## src/rtl/cipher_pkg.sv

```systemverilog
// Shared Polybius-sum cipher definitions: FSM encodings and the keyed square lookup,
// used by both the encrypt and decrypt stream blocks.
package cipher_pkg;

    typedef enum logic [1:0] {
        ST_IDLE  = 2'd0,
        ST_KEYS  = 2'd1,
        ST_RUN   = 2'd2,
        ST_FLUSH = 2'd3
    } state_e;

    typedef struct packed {
        logic       invalid;
        logic [7:0] code;
    } code_t;

    // Square keyed with "DANIEL": rows D A N I E / L B C F G / H K M O P / Q R S T U / V W X Y Z.
    // J shares the I cell; anything outside 'A'..'Z' yields code 0 and the invalid flag.
    function automatic code_t poly_lookup(input logic [7:0] ch);
        code_t r;
        r.invalid = 1'b0;
        r.code    = 8'd0;
        case (ch)
            "D": r.code = 8'd11;
            "A": r.code = 8'd12;
            "N": r.code = 8'd13;
            "I": r.code = 8'd14;
            "J": r.code = 8'd14;
            "E": r.code = 8'd15;
            "L": r.code = 8'd21;
            "B": r.code = 8'd22;
            "C": r.code = 8'd23;
            "F": r.code = 8'd24;
            "G": r.code = 8'd25;
            "H": r.code = 8'd31;
            "K": r.code = 8'd32;
            "M": r.code = 8'd33;
            "O": r.code = 8'd34;
            "P": r.code = 8'd35;
            "Q": r.code = 8'd41;
            "R": r.code = 8'd42;
            "S": r.code = 8'd43;
            "T": r.code = 8'd44;
            "U": r.code = 8'd45;
            "V": r.code = 8'd51;
            "W": r.code = 8'd52;
            "X": r.code = 8'd53;
            "Y": r.code = 8'd54;
            "Z": r.code = 8'd55;
            default: r.invalid = 1'b1;
        endcase
        return r;
    endfunction

endpackage

```

## src/rtl/polybius_code.sv

```systemverilog
// Combinational ASCII-to-Polybius code converter.
module polybius_code
    import cipher_pkg::*;
(
    input  logic [7:0] i_w_char,
    output logic [7:0] o_r_code,
    output logic       o_r_invalid
);

    code_t lookup;

    always_comb begin
        lookup      = poly_lookup(i_w_char);
        o_r_code    = lookup.code;
        o_r_invalid = lookup.invalid;
    end

endmodule

```

## src/rtl/encrypt_stream.sv

```systemverilog
// Streaming Polybius-sum encryptor: converts the key once per message, then adds the
// repeating key code to each plaintext code with a one-deep output register.
module encrypt_stream
    import cipher_pkg::*;
#(
    parameter int p_secret_length = 6
) (
    input  logic                         i_w_clk,
    input  logic                         i_w_rst_n,
    input  logic [p_secret_length*8-1:0] i_w_secret,
    input  logic                         i_w_start,
    input  logic [7:0]                   i_w_data,
    input  logic                         i_w_valid,
    input  logic                         i_w_last,
    output logic                         o_r_ready,
    output logic [7:0]                   o_r_cipher,
    output logic                         o_r_valid,
    output logic                         o_r_last,
    input  logic                         i_w_ready,
    output logic                         o_r_busy,
    output logic                         o_r_error
);

    localparam int KW = (p_secret_length > 1) ? $clog2(p_secret_length) : 1;
    localparam logic [KW-1:0] KLAST = KW'(p_secret_length - 1);

    state_e state_q, state_d;
    logic [p_secret_length-1:0][7:0] secret_q, secret_d;
    logic [p_secret_length-1:0][7:0] codes_q, codes_d;
    logic [KW-1:0] kidx_q, kidx_d;
    logic [7:0]    cipher_q, cipher_d;
    logic          valid_q, valid_d, last_q, last_d, error_q, error_d;

    logic [7:0] lk_char, lk_code;
    logic       lk_inv, accept, handoff;

    // One converter is shared: key characters during KEYS, plaintext otherwise.
    // The first key character sits in the top byte, hence the reversed index.
    always_comb lk_char = (state_q == ST_KEYS) ? secret_q[KLAST - kidx_q] : i_w_data;

    polybius_code u_code (
        .i_w_char    (lk_char),
        .o_r_code    (lk_code),
        .o_r_invalid (lk_inv)
    );

    always_ff @(posedge i_w_clk or negedge i_w_rst_n) begin
        if (!i_w_rst_n) state_q <= ST_IDLE;
        else            state_q <= state_d;
    end

    always_comb begin
        state_d = state_q;
        case (state_q)
            ST_IDLE:  if (i_w_start)              state_d = ST_KEYS;
            ST_KEYS:  if (kidx_q == KLAST)        state_d = ST_RUN;
            ST_RUN:   if (accept && i_w_last)     state_d = ST_FLUSH;
            ST_FLUSH: if (valid_q && i_w_ready)   state_d = ST_IDLE;
            default:                              state_d = ST_IDLE;
        endcase
    end

    always_comb begin
        o_r_ready = (state_q == ST_RUN) && (!valid_q || i_w_ready);
        o_r_busy  = (state_q != ST_IDLE);
        accept    = i_w_valid && o_r_ready;
        handoff   = valid_q && i_w_ready;
    end

    always_comb begin
        secret_d = secret_q;
        codes_d  = codes_q;
        kidx_d   = kidx_q;
        cipher_d = cipher_q;
        valid_d  = valid_q;
        last_d   = last_q;
        error_d  = error_q;
        if (state_q == ST_IDLE && i_w_start) begin
            secret_d = i_w_secret;
            error_d  = 1'b0;
            kidx_d   = '0;
        end
        if (state_q == ST_KEYS) begin
            codes_d[kidx_q] = lk_code;
            if (lk_inv) error_d = 1'b1;
            kidx_d = (kidx_q == KLAST) ? '0 : kidx_q + KW'(1);
        end
        if (handoff) begin
            valid_d = 1'b0;
            last_d  = 1'b0;
        end
        // A new accept overrides the handoff clear so back-to-back bytes stream at full rate.
        if (accept) begin
            cipher_d = lk_code + codes_q[kidx_q];
            valid_d  = 1'b1;
            last_d   = i_w_last;
            if (lk_inv) error_d = 1'b1;
            kidx_d   = (kidx_q == KLAST) ? '0 : kidx_q + KW'(1);
        end
    end

    always_ff @(posedge i_w_clk or negedge i_w_rst_n) begin
        if (!i_w_rst_n) begin
            secret_q <= '0;
            codes_q  <= '0;
            kidx_q   <= '0;
            cipher_q <= '0;
            valid_q  <= 1'b0;
            last_q   <= 1'b0;
            error_q  <= 1'b0;
        end else begin
            secret_q <= secret_d;
            codes_q  <= codes_d;
            kidx_q   <= kidx_d;
            cipher_q <= cipher_d;
            valid_q  <= valid_d;
            last_q   <= last_d;
            error_q  <= error_d;
        end
    end

    assign o_r_cipher = cipher_q;
    assign o_r_valid  = valid_q;
    assign o_r_last   = last_q;
    assign o_r_error  = error_q;

endmodule

```

## config.mk

```make
export PLATFORM = ihp-sg13g2
export DESIGN_NAME = encrypt_stream
export DESIGN_NICKNAME = d
export VERILOG_FILES = /design/src/rtl/cipher_pkg.sv /design/src/rtl/polybius_code.sv /design/src/rtl/encrypt_stream.sv
export SDC_FILE = /design/constraint.sdc
export NUM_CORES = 1
export LEC_CHECK = 0
export ABC_AREA = 1
export BUFFER_PORTS_ARGS = -buffer_cell sg13g2_buf_2
export CELL_PAD_IN_SITES_DETAIL_PLACEMENT = 1
export CELL_PAD_IN_SITES_GLOBAL_PLACEMENT = 2
export CORE_ASPECT_RATIO = 0.8
export CORE_MARGIN = 17
export CORE_UTILIZATION = 39
export CTS_CLUSTER_SIZE = 6
export DETAILED_ROUTE_END_ITERATION = 16
export HOLD_SLACK_MARGIN = 0.02
export PLACE_DENSITY = 0.93
export SYNTH_ARGS = -nofsm -noshare
export SYNTH_HDL_FRONTEND = slang
export SYNTH_SLANG_ARGS = --single-unit
export TNS_END_PERCENT = 100
```

## constraint.sdc

```tcl
create_clock -name i_w_clk -period 2.3 [get_ports i_w_clk]
set_input_delay 0.46 -clock i_w_clk [delete_from_list [all_inputs] [get_ports i_w_clk]]
set_output_delay 0.46 -clock i_w_clk [all_outputs]
set_load 0.005 [all_outputs]
```

Word-level counts from Yosys, hierarchy flattened
Index checks and enable logic that the tools add are counted.
{"block": "op_classes", "n_eq_ne": 34, "mux": 26, "add_sub_neg": 3, "reduce_logical": 15, "magnitude_cmp": 3}
{"operator": "$eq 8x7->1 const B", "n": 26}
{"operator": "$pmux 6 s25", "n": 1}
{"operator": "$bmux 8 s3", "n": 2}
{"operator": "$bwmux 48", "n": 1}
{"operator": "$mux 8", "n": 4}
{"operator": "$reduce_or 26->1", "n": 1}
{"operator": "$demux 8 s3", "n": 1}
{"operator": "$mux 3", "n": 4}
{"operator": "$add 8x8->8", "n": 1}
{"operator": "$lt 3x4->1 const B", "n": 2}
{"operator": "$mux 1", "n": 8}
{"operator": "$mux 2", "n": 4}
{"operator": "$pmux 2 s4", "n": 1}
{"operator": "$logic_and 1x1->1", "n": 6}
{"operator": "$ne 2x2->1 const B", "n": 3}
{"operator": "$eq 2x2->1 const B", "n": 2}
{"operator": "$reduce_and 4->1", "n": 1}
{"operator": "$reduce_bool 2->1", "n": 2}
{"operator": "$add 3x1->3 const B", "n": 1}
{"operator": "$eq 3x3->1 const B", "n": 1}
{"operator": "$ge 3x1->1 const B", "n": 1}
{"operator": "$reduce_bool 3->1", "n": 1}
{"operator": "$sub 3x3->3 const A", "n": 1}
{"operator": "$eq 2x1->1 const B", "n": 1}
{"operator": "other kinds (5)", "n": 5}
{"block": "word_totals", "input_bits": 62, "out_inout_bits": 13, "elab_cells": 99, "register_bits": 112}

Depth between registers and ports, before layout
Gate-level depths: netlist of the first run.
{"block": "logic_depth", "word_depth": 10, "ltp_mapped": 31, "ltp_nobuf": 30}

Cells and area by module
Synthesis of the first run repeated with hierarchy kept, for this count alone.
{"block": "unflattened", "hier_cells": 642, "hier_area_um2": 10776.5}
{"module": "encrypt_stream", "area_per_inst_um2": 9976.4, "n_inst": 1, "cells_each": 547, "seq_area_each_um2": 5486.7}
{"module": "polybius_code", "area_per_inst_um2": 800.2, "n_inst": 1, "cells_each": 95, "seq_area_each_um2": 0.0}

Worst setup path before layout of the first run
Ideal clock, no wire load.
{"block": "synth_path", "kind": "register -> register", "from": "register kidx_q[0]", "to": "register cipher_q[6] (netlist: o_r_cipher[6])", "t_arrival_ps": 1878, "period_less_slack_ps": 1995, "slack_ps": 305, "t_required_ps": 2183, "path_buffers": 2, "path_stages_with_launch": 25, "path_cell_list": "dfrbpq_1 -> buf_16 -> buf_8 -> mux2_1 -> a21oi_1 -> a21oi_2 -> a21oi_2 -> nand2_2 -> nor3_1 -> nor2_2 -> nand2_2 -> nand2_2 -> nand2_2 -> nand2_2 -> nand2_2 -> nand2_2 -> nand2_2 -> nand2_2 -> nand2_2 -> nand2_2 -> nand2_2 -> nand2_2 -> nand2_2 -> nand2_2 -> nand2_2"}
{"block": "synth_via", "elab_chain_len": 8, "elab_cells_between_ends": 35, "classes_between": "add/sub: 2; eq/ne: 26; mux: 6; reduce/logical: 1"}
{"item": "from (decl)", "line_no": "encrypt_stream.sv:30", "rtl": "logic [KW-1:0] kidx_q, kidx_d;"}
{"item": "from (signal assigned)", "line_no": "encrypt_stream.sv:114", "rtl": "kidx_q <= kidx_d;"}
{"item": "$sub 3x3->3", "line_no": "encrypt_stream.sv:39", "rtl": "always_comb lk_char = (state_q == ST_KEYS) ? secret_q[KLAST - kidx_q] : i_w_data;"}
{"item": "$bmux 8 s3", "line_no": "encrypt_stream.sv:39"}
{"item": "$mux 8 (implied by the code)", "line_no": "encrypt_stream.sv:39"}
{"item": "$mux 8", "line_no": "encrypt_stream.sv:39"}
{"item": "$eq 8x7->1", "line_no": "cipher_pkg.sv:23", "rtl": "case (ch)"}
{"item": "$reduce_or 2->1 (no source line)"}
{"item": "$pmux 6 s25", "line_no": "cipher_pkg.sv:23"}
{"item": "$add 8x8->8 (*)", "line_no": "encrypt_stream.sv:94", "rtl": "cipher_d = lk_code + codes_q[kidx_q];"}
{"item": "to (signal assigned)", "line_no": "encrypt_stream.sv:115", "rtl": "cipher_q <= cipher_d;"}
{"item": "to (decl)", "line_no": "encrypt_stream.sv:31", "rtl": "logic [7:0] cipher_q, cipher_d;"}
Mark *: on every way between the ends. The rest lies on a longest branch, timed or not. The select of a mux whose other input is x is not followed.
A chain may end at the register's enable or synchronous reset.

Final worst setup path of the first run
{"block": "layout_path", "from": "register kidx_q[0]", "to": "register cipher_q[4] (netlist: o_r_cipher[4])"}
The elaborated chain is that of the path after synthesis.

==> results of run 1 <==
## worst max-delay path: cells and delay by family, from the launching register on
kind / cells / cell delay, ns
buffers and inverters: 3 / 0.30
xor gates and xnor gates: 1 / 0.10
and+or+nand+nor: 15 / 1.10
DFF: 1 / 0.23
AOI/OAI and AO/OA: 4 / 0.43
## final cells by class
| cell class | instances | area share [%] |
|---|---|---|
| multi-input cells | 441 | 38.3 |
| repair buffers | 160 | 11.5 |
| flip-flops and latches | 99 | 40.5 |
| clock buffers | 17 | 6.25 |
| tie cells | 1 | 0.0606 |
| clock inverters | 13 | 0.590 |
| inverters | 53 | 2.79 |
## routing by layer
metal	global-route usage, %	wire (um)	share of wire [%]
Metal5	0	0	0
Metal4	0	423	1.8
Metal3	13.3	10800	45
Metal2	19.7	12600	53
## placed cells by master (no fill, tap or decap), types with 7 or more instances in the layout
master / n
nor2_2: 17
nand2b_1: 21
nand3_1: 26
nor2b_1: 12
a21oi_1: 36
xnor2_1: 7
nand2_2: 45
inv_1: 57
nand2_1: 78
nor2_1: 59
o21ai_1: 39
buf_16: 16
buf_1: 76
buf_2: 79
a21oi_2: 15
mux2_1: 56
dfrbpq_1: 96
## per-stage QoR
step	util [%]	hold WS, ns
floorplan	-	0.275
global placement	42.9	0.286
detailed placement	42.9	0.294
CTS	46.2	0.305
global route	47.6	0.318
finish	47.6	0.304
## power by group
group          switching, uW  internal, uW
combinational            152           116
clock                    560          1060
sequential              20.2          2300
total                    731          3470
## sequential cells by signal, summed over array words and instances (netlist names)
signal      flops
kidx_q          3
codes_q        36
o_r_last        1
o_r_valid       1
state_q         2
o_r_error       1
o_r_cipher      7
secret_q       48
## worst max path at each step
stage | slack, ns | endpoint | start | cells past startpoint
after CTS | 0.01 | o_r_cipher[6] | kidx_q[1] | 28
after floorplan | 0.31 | o_r_cipher[6] | kidx_q[0] | 24
after detailed placement | -0.02 | o_r_cipher[6] | kidx_q[0] | 24
after global placement | 0.05 | o_r_cipher[6] | kidx_q[0] | 29
after global routing | -0.12 | o_r_cipher[4] | kidx_q[0] | 23
final | 0.02 | o_r_cipher[4] | kidx_q[0] | 23
## cell families after synthesis
group	Yosys count
compound gates	96
xor+xnor	9
buf+inv	81
flops	99
mux	56
other cells	1
simple gates	280
## what timing repair did
| item | 4_1_cts | 5_1_grt |
|---|---|---|
| pin swaps | 0 | 22 |
| endpoints found under the setup margin | 2 | 4 |
| hold buffers | 0 | 0 |
| setup buffers | 0 | 29 |
| gates resized for setup | 3 | 31 |
| gates cloned | 0 | 0 |
==> reports/metrics.json, run 1 <==
{
  "die_area": {"value": 38300, "unit": "sq um"},
  "synthXorXnorAreaFrac": {"value": 1.29, "unit": "%"},
  "numPlacedInstances": {"value": 725},
  "crit_path_start_kind": {"value": "register"},
  "synth_warnings": {"value": 1},
  "placement_rows": {"value": 37},
  "cts_buffers": {"value": 17},
  "fraction_of_the_mapped_netlist_area_in_compound_gates": {"value": 9.23, "unit": "%"},
  "io_pins": {"value": 75},
  "die-width": {"value": 214, "unit": "um"},
  "worst_path_max_delay_cell": {"value": "dfrbpq_2"},
  "layout.cells.non_filler": {"value": 784},
  "grt_max_degree": {"value": 17},
  "synth-main-ff-cell": {"value": "dfrbpq_1"},
  "pre_cts_slack": {"value": -0.0205, "unit": "ns"},
  "filler_cell_count": {"value": 1749},
  "ir_drop": {"value": 0.0131, "unit": "V"},
  "postSynthNetCount": {"value": 684},
  "report.final.slew_viol_count": {"value": 0},
  "violations": {"value": "max-fanout violations"},
  "post_synth_mux_area_share": {"value": 10.0, "unit": "%"},
  "ys_top_cells_by_count": {"value": "dfrbpq_1 (99), nand2_1 (87), nor2_1 (63)"},
  "final.setup.worst_slack": {"value": 0.0179, "unit": "ns"},
  "seq_area_frac_synth": {"value": 47.7, "unit": "%"},
  "layout.area.seq": {"value": 4860, "unit": "sq um"},
  "cts.reportedPaths.clkPinSlew": {"value": 0.03, "unit": "ns"},
  "synth.area.top_cells": {"value": "dfrbpq_1 (48%), mux2_1 (10%), nand2_1 (6.2%)"},
  "synthesis.area_per_instance": {"value": 16.3, "unit": "sq um"},
  "io_buffer_count": {"value": 73},
  "setup_repair_after_global_routing_missed_its_margin": {"value": "true"},
  "core": {"value": 25200, "unit": "sq um"},
  "globalRoute.totalOverflow": {"value": 0},
  "worst_clock_skew": {"value": 0.00892, "unit": "ns"},
  "path_cells": {"value": "buf_1 > nor2_2 > a22oi_1 > nand2_1 > nand2_1 > a21oi_2 > a21oi_2 > buf_2 > nand2_2 > nand3_1 > nor2_2 > nand2_2 > nand2_2 > nand2_2 > nand2_2 > nand2_2 > nand2_2 > nand2_2 > nand2_2 > nand2_2 > buf_1 > xnor2_1 > a21oi_1"},
  "final_nets": {"value": 835},
  "worst-slew-pin-transition": {"value": 0.649, "unit": "ns"},
  "yosysTopAreaCellShare": {"value": 47.7, "unit": "%"},
  "layout-area-overhead-vs-synth": {"value": 17.9, "unit": "%"},
  "worstPathMaxFanout": {"value": 7},
  "setup.worst_path.class": {"value": "register to register"},
  "drt_iter0_drc": {"value": 224},
  "reg2reg_from": {"value": "kidx_q[0]"},
  "first_global_vias": {"value": 5017},
  "finalWeightedCongestion": {"value": 0.508},
  "ctsLongestPathBuffers": {"value": 2},
  "cts-root-buf": {"value": "buf_8"},
  "syn_area": {"value": 10200, "unit": "sq um"},
  "cts_sink_cnt": {"value": 99},
  "drive_gt1_share": {"value": 25.5, "unit": "%"},
  "worst_ep_arrival_time": {"value": 2.46, "unit": "ns"},
  "power_leakage": {"value": 0.822, "unit": "uW"},
  "tns": {"value": 0, "unit": "ns"},
  "drt_pass_1_iters": {"value": 4},
  "detailedPlacementHpwl": {"value": 18300, "unit": "um"},
  "cpPeakStageDelay": {"value": 0.23, "unit": "ns"},
  "post_synth_inst_count": {"value": 622},
  "tritoncts": {"value": "built"},
  "slew_headroom": {"value": 74.1, "unit": "%"},
  "hold_start": {"value": "o_r_last"},
  "layout_min_cycle_time": {"value": 2.28, "unit": "ns"},
  "worst-r2r-cell-count": {"value": 23},
  "worst_skew_pair.late_latency": {"value": 0.30, "unit": "ns"},
  "min_period_over_period": {"value": 99.2, "unit": "%"},
  "synth-seq-cells": {"value": 99},
  "drtAntennaViolNets": {"value": 0},
  "track_usage": {"value": 8.10, "unit": "%"},
  "setup.worst_path.end_class": {"value": "register"},
  "ctsHtreeMaxLevel": {"value": 4},
  "wl": {"value": 23700, "unit": "um"},
  "grt_first_pass_wirelength": {"value": 35000, "unit": "um"},
  "rr_endpoint": {"value": "o_r_cipher[4]"},
  "yosys.area_share.simple": {"value": 23.7, "unit": "%"},
  "initial_standard_cell_utilization_of_the_core": {"value": 40.4, "unit": "%"},
  "setup.reg_to_reg.worst_slack": {"value": 0.02, "unit": "ns"},
  "drt-vias-per-instance": {"value": 6.05},
  "routed_wire_length_per_instance": {"value": 30.3, "unit": "um"},
  "max_fanout_violation_count": {"value": 1},
  "tapcells": {"value": 0},
  "drv_cap": {"value": 0},
  "finalPower": {"value": 4200, "unit": "uW"},
  "setup-violations-final": {"value": 0},
  "max_freq": {"value": 438, "unit": "MHz"},
  "min-delay-path-class": {"value": "register to register"},
  "hold-path-cell-count": {"value": 2},
  "diodes": {"value": 0},
  "die_height": {"value": 178, "unit": "um"},
  "drc": {"value": 0},
  "power_dens_cells": {"value": 351, "unit": "nW/um^2"},
  "synth_comb_area_leader": {"value": "simple AND/OR/NAND/NOR gates"},
  "multi_input_comb_area": {"value": 4590, "unit": "sq um"},
  "worst_ep_required_time": {"value": 2.47, "unit": "ns"},
  "worst_path_most_repeated_cell": {"value": "nand2_2"},
  "synth_most_common_cell": {"value": "dfrbpq_1"},
  "vias": {"value": 4742},
  "ys_types": {"value": 34},
  "netlist.top_cell.by_area": {"value": "dfrbpq_1"},
  "antenna_found_initial": {"value": 0},
  "placed_standard_cell_area": {"value": 10800, "unit": "sq um"},
  "finish.instance_area": {"value": 12000, "unit": "sq um"},
  "status": {"value": "complete, but fails checks"},
  "hold-path-endpoint": {"value": "o_r_last"},
  "hold_violations": {"value": 0}
}
No activity file was read; power rests on OpenSTA's default activity.
==> inputs of run 2 (changes only) <==
--- a/config.mk
+++ b/config.mk
@@ -12,10 +12,12 @@
 export CORE_ASPECT_RATIO = 0.8
 export CORE_MARGIN = 17
 export CORE_UTILIZATION = 39
+export CTS_CLUSTER_DIAMETER = 30
 export CTS_CLUSTER_SIZE = 6
 export DETAILED_ROUTE_END_ITERATION = 16
 export HOLD_SLACK_MARGIN = 0.02
 export PLACE_DENSITY = 0.93
+export RECOVER_POWER = 100
 export SYNTH_ARGS = -nofsm -noshare
 export SYNTH_HDL_FRONTEND = slang
 export SYNTH_SLANG_ARGS = --single-unit
==> run 2 against run 1 <==
Compared with the run above:
- the flow still finishes with violations (max-fanout violations)
- worst setup slack better by 0.0048 ns
- first-iteration DRC count up 2.2%
- maximum frequency up 0.21%
- critical path depth unchanged
- global-route usage unchanged
- clock skew about the same
- core utilization down 0.14 points
- design area down 0.30%
- critical path type unchanged
- critical endpoint unchanged
==> reports/metrics.json, run 2 (synthesized netlist as in run 1, its figures left out) <==
{
  "wl": {"value": 23700, "unit": "um", "change": "-0.19%"},
  "status": {"value": "complete, but fails checks"},
  "vias": {"value": 4752, "change": "+0.21%"},
  "number_of_flip_flops_in_the_largest_register": {"value": 48, "change": "unchanged"},
  "tapcells": {"value": 0, "change": "unchanged"},
  "die_height": {"value": 178, "unit": "um", "change": "unchanged"},
  "min_period_over_period": {"value": 99.0, "unit": "%", "change": "-0.21 points"},
  "fin_hold_ws": {"value": 0.307, "unit": "ns", "change": "+0.00277 ns"},
  "worstPathMaxFanout": {"value": 7, "change": "unchanged"},
  "crit_path_start_kind": {"value": "register"},
  "io_buffer_count": {"value": 73, "change": "unchanged"},
  "cell_class_contributing_the_biggest_share_of_worst_path_delay": {"value": "simple AND/OR/NAND/NOR gates"},
  "final_nets": {"value": 835, "change": "unchanged"},
  "hold_violations": {"value": 0, "change": "unchanged"},
  "die_area": {"value": 38300, "unit": "sq um", "change": "unchanged"},
  "leading_cell_type_in_the_layout_fill_and_taps_excluded": {"value": "dfrbpq_1"},
  "worst-slew-pin-transition": {"value": 0.649, "unit": "ns", "change": "+0.0000973 ns"},
  "layout-area-overhead-vs-synth": {"value": 17.6, "unit": "%"},
  "core": {"value": 25200, "unit": "sq um", "change": "unchanged"},
  "cts-root-buf": {"value": "buf_8"},
  "grt_max_degree": {"value": 17, "change": "unchanged"},
  "drv_cap": {"value": 0, "change": "unchanged"},
  "grt_first_pass_wirelength": {"value": 35000, "unit": "um", "change": "unchanged"},
  "first_global_vias": {"value": 5017, "change": "unchanged"},
  "setup.worst_path.class": {"value": "register to register"},
  "globalRoute.totalOverflow": {"value": 0, "change": "unchanged"},
  "worst-r2r-cell-count": {"value": 23, "change": "unchanged"},
  "max_freq": {"value": 439, "unit": "MHz", "change": "+0.21%"},
  "cts.reportedPaths.clkPinSlew": {"value": 0.03, "unit": "ns", "change": "about the same"},
  "finalWeightedCongestion": {"value": 0.508, "change": "unchanged"},
  "setup.worst_path.end_class": {"value": "register"},
  "drt_pass_1_iters": {"value": 4, "change": "unchanged"},
  "ctsHtreeMaxLevel": {"value": 4, "change": "unchanged"},
  "die-width": {"value": 214, "unit": "um", "change": "unchanged"},
  "max_fanout_violation_count": {"value": 1, "change": "unchanged"},
  "worst_ep_arrival_time": {"value": 2.45, "unit": "ns", "change": "about the same"},
  "cpPeakStageDelay": {"value": 0.23, "unit": "ns", "change": "about the same"},
  "antenna_found_initial": {"value": 0, "change": "unchanged"},
  "violations": {"value": "max-fanout violations"},
  "track_usage": {"value": 8.10, "unit": "%", "change": "unchanged"},
  "cp_num_buf_inv": {"value": 3, "change": "unchanged"},
  "worst_clock_skew": {"value": 0.00863, "unit": "ns", "change": "-0.000297 ns"},
  "worst_path_most_repeated_cell": {"value": "nand2_2"},
  "drtAntennaViolNets": {"value": 0, "change": "unchanged"},
  "setup_repair_after_global_routing_missed_its_margin": {"value": "true"},
  "routed_wire_length_per_instance": {"value": 30.2, "unit": "um", "change": "-0.19%"},
  "setup-violations-final": {"value": 0, "change": "unchanged"},
  "worst_ep_required_time": {"value": 2.47, "unit": "ns", "change": "about the same"},
  "placement_rows": {"value": 37, "change": "unchanged"},
  "ir_drop": {"value": 0.0130, "unit": "V", "change": "-0.92%"},
  "drc": {"value": 0, "change": "unchanged"},
  "path_cells": {"value": "buf_1 > nor2_2 > a22oi_1 > nand2_1 > nand2_1 > a21oi_2 > a21oi_2 > buf_2 > nand2_2 > nand3_1 > nor2_2 > nand2_2 > nand2_2 > nand2_2 > nand2_2 > nand2_2 > nand2_2 > nand2_2 > nand2_2 > nand2_2 > buf_1 > xnor2_1 > a21oi_1"},
  "diodes": {"value": 0, "change": "unchanged"},
  "ctsLongestPathBuffers": {"value": 2, "change": "unchanged"},
  "drive_gt1_share": {"value": 24.0, "unit": "%", "change": "-1.5 points"},
  "initial_standard_cell_utilization_of_the_core": {"value": 40.4, "unit": "%", "change": "unchanged"},
  "drt-vias-per-instance": {"value": 6.06, "change": "+0.21%"},
  "post_cts_hold_buffer_count": {"value": 0, "change": "unchanged"},
  "tns": {"value": 0, "unit": "ns", "change": "unchanged"},
  "min-delay-path-class": {"value": "register to register"},
  "slew_headroom": {"value": 74.1, "unit": "%", "change": "about the same"},
  "mostFrequentLayoutCells": {"value": "dfrbpq_1 (96), buf_1 (88), nand2_1 (78)"},
  "detailedPlacementHpwl": {"value": 18300, "unit": "um", "change": "unchanged"},
  "tritoncts": {"value": "built"},
  "hold-path-cell-count": {"value": 2, "change": "unchanged"},
  "drt_iter0_drc": {"value": 229, "change": "+2.2%"},
  "registers.top_by_ff_count": {"value": "secret_q"},
  "io_pins": {"value": 75, "change": "unchanged"},
  "power_dens_cells": {"value": 352, "unit": "nW/um^2", "change": "+0.22%"},
  "cts_sink_cnt": {"value": 99, "change": "unchanged"},
  "cts_buffers": {"value": 17, "change": "unchanged"},
  "power_leakage": {"value": 0.822, "unit": "uW", "change": "about the same"},
  "worst-path-stages": {"value": 23, "change": "unchanged"},
  "worst_skew_pair.late_latency": {"value": 0.30, "unit": "ns", "change": "about the same"},
  "worst_path_max_delay_cell": {"value": "dfrbpq_2"},
  "layout_min_cycle_time": {"value": 2.28, "unit": "ns", "change": "-0.00478 ns"},
  "report.final.slew_viol_count": {"value": 0, "change": "unchanged"}
}
run 2: cell count changes in the layout (fill, tap and decap cells not counted):
cell / change
buf_8: -1
buf_2: -11
buf_1: +12
run 2: worst reg2reg max path, stage by stage (launching register included):
cell      delay [ns]
dfrbpq_2        0.23
buf_1           0.09
nor2_2          0.16
a22oi_1         0.16
nand2_1         0.06
nand2_1         0.09
a21oi_2         0.11
a21oi_2         0.08
buf_2           0.12
nand2_2         0.05
nand3_1         0.13
nor2_2          0.12
nand2_2         0.08
nand2_2         0.04
nand2_2         0.06
nand2_2         0.04
nand2_2         0.06
nand2_2         0.04
nand2_2         0.06
nand2_2         0.04
nand2_2         0.06
buf_1           0.08
xnor2_1         0.10
a21oi_1         0.08
run 2: path summary, 6_finish.rpt:
| path | startpoint | endpoint | slack (ns) |
|---|---|---|---|
| max | kidx_q[0] | o_r_cipher[4] | 0.02 |
| min | o_r_last | o_r_last | 0.31 |
| max reg2reg | kidx_q[0] | o_r_cipher[4] | 0.02 |
| min reg2reg | o_r_last | o_r_last | 0.31 |
| max in group asynchronous | i_w_rst_n | codes_q[26] | 1.20 |
| min in group asynchronous | i_w_rst_n | secret_q[13] | 0.51 |
run 2: area by class of cell:
class                   count  area (sq um)
clock inverters            13          70.8
repair buffers            160          1340
fillers                  1753         13200
clock buffers              17           749
inverters                  53           334
multi-input cells         441          4590
flip-flops and latches     99          4860
tie cells                   1          7.26
run 2: where the power goes:
| part | switching (uW) | total, uW | internal (uW) |
|---|---|---|---|
| Combinational | 152 | 267 | 115 |
| Sequential | 20.1 | 2320 | 2300 |
| Clock | 557 | 1620 | 1060 |
run 2: routing by layer:
metal / vias to the layer above / share of wire [%] / global-route usage, % / routed length (um)
Metal1: 2413 / - / - / -
Metal2: 2256 / 53 / 19.7 / 12400
Metal3: 83 / 45 / 13.3 / 10700
Metal4: 0 / 2.2 / 0 / 521
Metal5: - / 0 / 0 / 0
run 2: per-stage QoR:
stage | cells | area [sq um] | setup WS (ns) | total power (uW) | utilization, %
2_1_floorplan | 622 | 10200 | 0.305 | 2490 | -
5_1_grt | 784 | 11900 | -0.120 | 4320 | 47.5
3_3_place_gp | 725 | 10800 | 0.0479 | 2570 | 42.9
6_report | 784 | 11900 | 0.0227 | 4200 | 47.5
4_1_cts | 755 | 11600 | 0.0115 | 4200 | 46.2
3_5_place_dp | 725 | 10800 | -0.0205 | 2580 | 42.9
run 2: repair_timing:
item | 4_1_cts | 5_1_grt
resized for setup | 3 | 31
setup buffers | 0 | 29
endpoints found under the setup margin | 2 | 4
pin swaps | 0 | 22
==> inputs of run 3 (changes only) <==
--- a/config.mk
+++ b/config.mk
@@ -16,6 +16,7 @@
 export CTS_CLUSTER_SIZE = 6
 export DETAILED_ROUTE_END_ITERATION = 16
 export HOLD_SLACK_MARGIN = 0.02
+export MAX_ROUTING_LAYER = Metal4
 export PLACE_DENSITY = 0.93
 export RECOVER_POWER = 100
 export SYNTH_ARGS = -nofsm -noshare
==> run 3 against run 2 <==
Compared with the run above:
- clock-buffer cell count did not move
- the run still ends with max-fanout violations unresolved
- critical path type unchanged
- sequential power about the same
- first-iteration DRC count decreased by 2.2%
- largest power group unchanged
==> reports/metrics.json, run 3 (synthesized netlist as in run 1, its figures left out) <==
{
  "crit_path_start_kind": {"value": "register"},
  "tritoncts": {"value": "built"},
  "hold_start": {"value": "o_r_last"},
  "setup-violations-final": {"value": 0, "change": "unchanged"},
  "finalWeightedCongestion": {"value": 0.639, "change": "+26%"},
  "die-width": {"value": 214, "unit": "um", "change": "unchanged"},
  "io_buffer_count": {"value": 73, "change": "unchanged"},
  "numPlacedInstances": {"value": 725, "change": "unchanged"},
  "worstPathMaxFanout": {"value": 7, "change": "unchanged"},
  "setup.worst_path.end_class": {"value": "register"},
  "worst-slew-pin-transition": {"value": 0.655, "unit": "ns", "change": "+0.00603 ns"},
  "multi_input_comb_area": {"value": 4590, "unit": "sq um", "change": "about the same"},
  "slew_headroom": {"value": 73.9, "unit": "%", "change": "-0.24 points"},
  "final_nets": {"value": 842, "change": "+0.84%"},
  "tapcells": {"value": 0, "change": "unchanged"},
  "die_area": {"value": 38300, "unit": "sq um", "change": "unchanged"},
  "mostFrequentLayoutCells": {"value": "dfrbpq_1 (96), buf_1 (95), nand2_1 (77)"},
  "worst_path_most_repeated_cell": {"value": "nand2_2"},
  "detailedPlacementHpwl": {"value": 18300, "unit": "um", "change": "unchanged"},
  "min-delay-path-class": {"value": "register to register"},
  "setup_repair_after_global_routing_missed_its_margin": {"value": "true"},
  "globalRoute.totalOverflow": {"value": 0, "change": "unchanged"},
  "grt_max_degree": {"value": 17, "change": "unchanged"},
  "cell_class_contributing_the_biggest_share_of_worst_path_delay": {"value": "simple AND/OR/NAND/NOR gates"},
  "worst_skew_pair.late_latency": {"value": 0.30, "unit": "ns", "change": "about the same"},
  "final.setup.worst_slack": {"value": 0.0295, "unit": "ns", "change": "+0.00677 ns"},
  "drt_iter0_drc": {"value": 224, "change": "-2.2%"},
  "placement_rows": {"value": 37, "change": "unchanged"},
  "number_of_flip_flops_in_the_largest_register": {"value": 48, "change": "unchanged"},
  "path_cells": {"value": "inv_2 > nor2_2 > a22oi_1 > nand2_1 > nand2_1 > a21oi_2 > a21oi_2 > buf_2 > nand3_1 > nand2_1 > nor2_2 > nand2_2 > nand2_2 > nand2_2 > nand2_2 > nand2_2 > nand2_2 > nand2_2 > nand2_2 > nand2_2 > buf_1 > xnor2_1 > a21oi_1"},
  "drc": {"value": 0, "change": "unchanged"},
  "cp_num_buf_inv": {"value": 3, "change": "unchanged"},
  "ctsHtreeMaxLevel": {"value": 4, "change": "unchanged"},
  "worst_ep_arrival_time": {"value": 2.44, "unit": "ns", "change": "about the same"},
  "violations": {"value": "max-fanout violations"},
  "layout.cells.non_filler": {"value": 791, "change": "+0.89%"},
  "power_dens_cells": {"value": 350, "unit": "nW/um^2", "change": "-0.59%"},
  "status": {"value": "complete, but fails checks"},
  "grt_first_pass_wirelength": {"value": 35200, "unit": "um", "change": "+0.29%"},
  "tns": {"value": 0, "unit": "ns", "change": "unchanged"},
  "report.final.slew_viol_count": {"value": 0, "change": "unchanged"},
  "io_pins": {"value": 75, "change": "unchanged"},
  "crit_path_start": {"value": "kidx_q[1]"},
  "diodes": {"value": 0, "change": "unchanged"},
  "first_global_vias": {"value": 5041, "change": "+0.48%"},
  "ir_drop": {"value": 0.0101, "unit": "V", "change": "-22%"},
  "worst_path_max_delay_cell": {"value": "dfrbpq_2"},
  "metal2_usage_grt": {"value": 19.8, "unit": "%", "change": "+0.070 points"},
  "initial_standard_cell_utilization_of_the_core": {"value": 40.4, "unit": "%", "change": "unchanged"},
  "drtAntennaViolNets": {"value": 0, "change": "unchanged"},
  "finalPower": {"value": 4200, "unit": "uW", "change": "-0.14%"},
  "cts_buffers": {"value": 17, "change": "unchanged"},
  "hold-path-cell-count": {"value": 2, "change": "unchanged"},
  "core": {"value": 25200, "unit": "sq um", "change": "unchanged"},
  "globalRoute.busiestLayer": {"value": "Metal2"},
  "max_fanout_violation_count": {"value": 1, "change": "unchanged"},
  "leading_cell_type_in_the_layout_fill_and_taps_excluded": {"value": "dfrbpq_1"},
  "hold_violations": {"value": 0, "change": "unchanged"},
  "drt-vias-per-instance": {"value": 6.05, "change": "-0.24%"},
  "worst_clock_skew": {"value": 0.00668, "unit": "ns", "change": "-0.00195 ns"},
  "filler_cell_count": {"value": 1762, "change": "+0.51%"},
  "power_leakage": {"value": 0.817, "unit": "uW", "change": "-0.61%"},
  "worst_ep_required_time": {"value": 2.47, "unit": "ns", "change": "about the same"},
  "post_cts_hold_buffer_count": {"value": 0, "change": "unchanged"},
  "layout.area.seq": {"value": 4860, "unit": "sq um", "change": "unchanged"},
  "cpPeakStageDelay": {"value": 0.24, "unit": "ns", "change": "about the same"},
  "drive_gt1_share": {"value": 23.9, "unit": "%", "change": "-0.086 points"},
  "wl": {"value": 23900, "unit": "um", "change": "+0.99%"},
  "reg2reg_from": {"value": "kidx_q[1]"},
  "drv_cap": {"value": 0, "change": "unchanged"},
  "registers.top_by_ff_count": {"value": "secret_q"},
  "rr_endpoint": {"value": "o_r_cipher[4]"},
  "grt.metal3_usage": {"value": 13.3, "unit": "%", "change": "-0.018 points"},
  "layout-area-overhead-vs-synth": {"value": 18.1, "unit": "%"},
  "routed_wire_length_per_instance": {"value": 30.2, "unit": "um", "change": "about the same"},
  "track_usage": {"value": 11.2, "unit": "%", "change": "+3.1 points"},
  "hold-path-endpoint": {"value": "o_r_last"},
  "setup.reg_to_reg.worst_slack": {"value": 0.03, "unit": "ns", "change": "about the same"},
  "die_height": {"value": 178, "unit": "um", "change": "unchanged"},
  "cts.reportedPaths.clkPinSlew": {"value": 0.03, "unit": "ns", "change": "about the same"},
  "global_route.usage.metal4": {"value": 0, "unit": "%", "change": "unchanged"},
  "antenna_found_initial": {"value": 0, "change": "unchanged"},
  "setup.worst_path.class": {"value": "register to register"},
  "layout_min_cycle_time": {"value": 2.27, "unit": "ns", "change": "-0.00677 ns"},
  "vias": {"value": 4783, "change": "+0.65%"},
  "pre_cts_slack": {"value": -0.0205, "unit": "ns", "change": "unchanged"},
  "drt_pass_1_iters": {"value": 5, "change": "+1"},
  "min_period_over_period": {"value": 98.7, "unit": "%", "change": "-0.29 points"},
  "ctsLongestPathBuffers": {"value": 2, "change": "unchanged"},
  "cts_sink_cnt": {"value": 99, "change": "unchanged"},
  "worst-r2r-cell-count": {"value": 23, "change": "unchanged"},
  "cts-root-buf": {"value": "buf_8"},
  "max_freq": {"value": 440, "unit": "MHz", "change": "+0.30%"}
}
## run 3: changes by cell type in the layout (fill, tap and decap cells not counted)
cell     before  now
buf_1        88   95
nand2_1      78   77
nand2_2      45   46
nor2_1       59   58
nor2_2       17   18
nor2b_1      12   13
nor2b_2       5    4
## run 3: cell type report
class	instances	area share (%)
clock buffers	17	6.24
clock inverters	13	0.590
inverters	53	2.78
repair buffers	167	11.6
tie cells	1	0.0605
multi-input cells	441	38.3
flip-flops and latches	99	40.5
## run 3: worst max-delay path by stage
stage | slack (ns) | endpoint | cells past startpoint
2_1_floorplan | 0.31 | o_r_cipher[6] | 24
3_3_place_gp | 0.05 | o_r_cipher[6] | 29
3_5_place_dp | -0.02 | o_r_cipher[6] | 24
4_1_cts | 0.01 | o_r_cipher[6] | 28
5_1_grt | -0.10 | o_r_cipher[4] | 21
6_report | 0.03 | o_r_cipher[4] | 23
## run 3: worst reg2reg max path: cells and delay by family (launching register included)
| family | cells | stage delay [ns] |
|---|---|---|
| and+or+nand+nor | 15 | 1.07 |
| xor gates and xnor gates | 1 | 0.10 |
| AOI/OAI and AO/OA | 4 | 0.45 |
| DFF | 1 | 0.24 |
| buffers and inverters | 3 | 0.28 |
## run 3: routing by layer
metal | wire length, um | vias to the layer above
Metal2 | 12500 | 2244
Metal3 | 10700 | 106
Metal1 | - | 2433
Metal5 | 0 | -
Metal4 | 632 | 0
## run 3: where the power goes
group	switching (uW)	total, uW	internal (uW)
clock network	546	1600	1060
logic	155	273	118
registers	19.5	2320	2300
## run 3: what timing repair did
item | CTS | global route
endpoints found under the setup margin | 2 | 4
pin swaps | 0 | 29
cloned | 0 | 0
setup buffers | 0 | 37
gates resized for setup | 3 | 32
## run 3: per-stage QoR
stage | utilization (%) | area [sq um] | hold slack (ns)
after floorplan | - | 10200 | 0.275
after global placement | 42.9 | 10800 | 0.286
after detailed placement | 42.9 | 10800 | 0.294
after CTS | 46.2 | 11600 | 0.305
after global routing | 47.7 | 12000 | 0.318
final | 47.7 | 12000 | 0.305
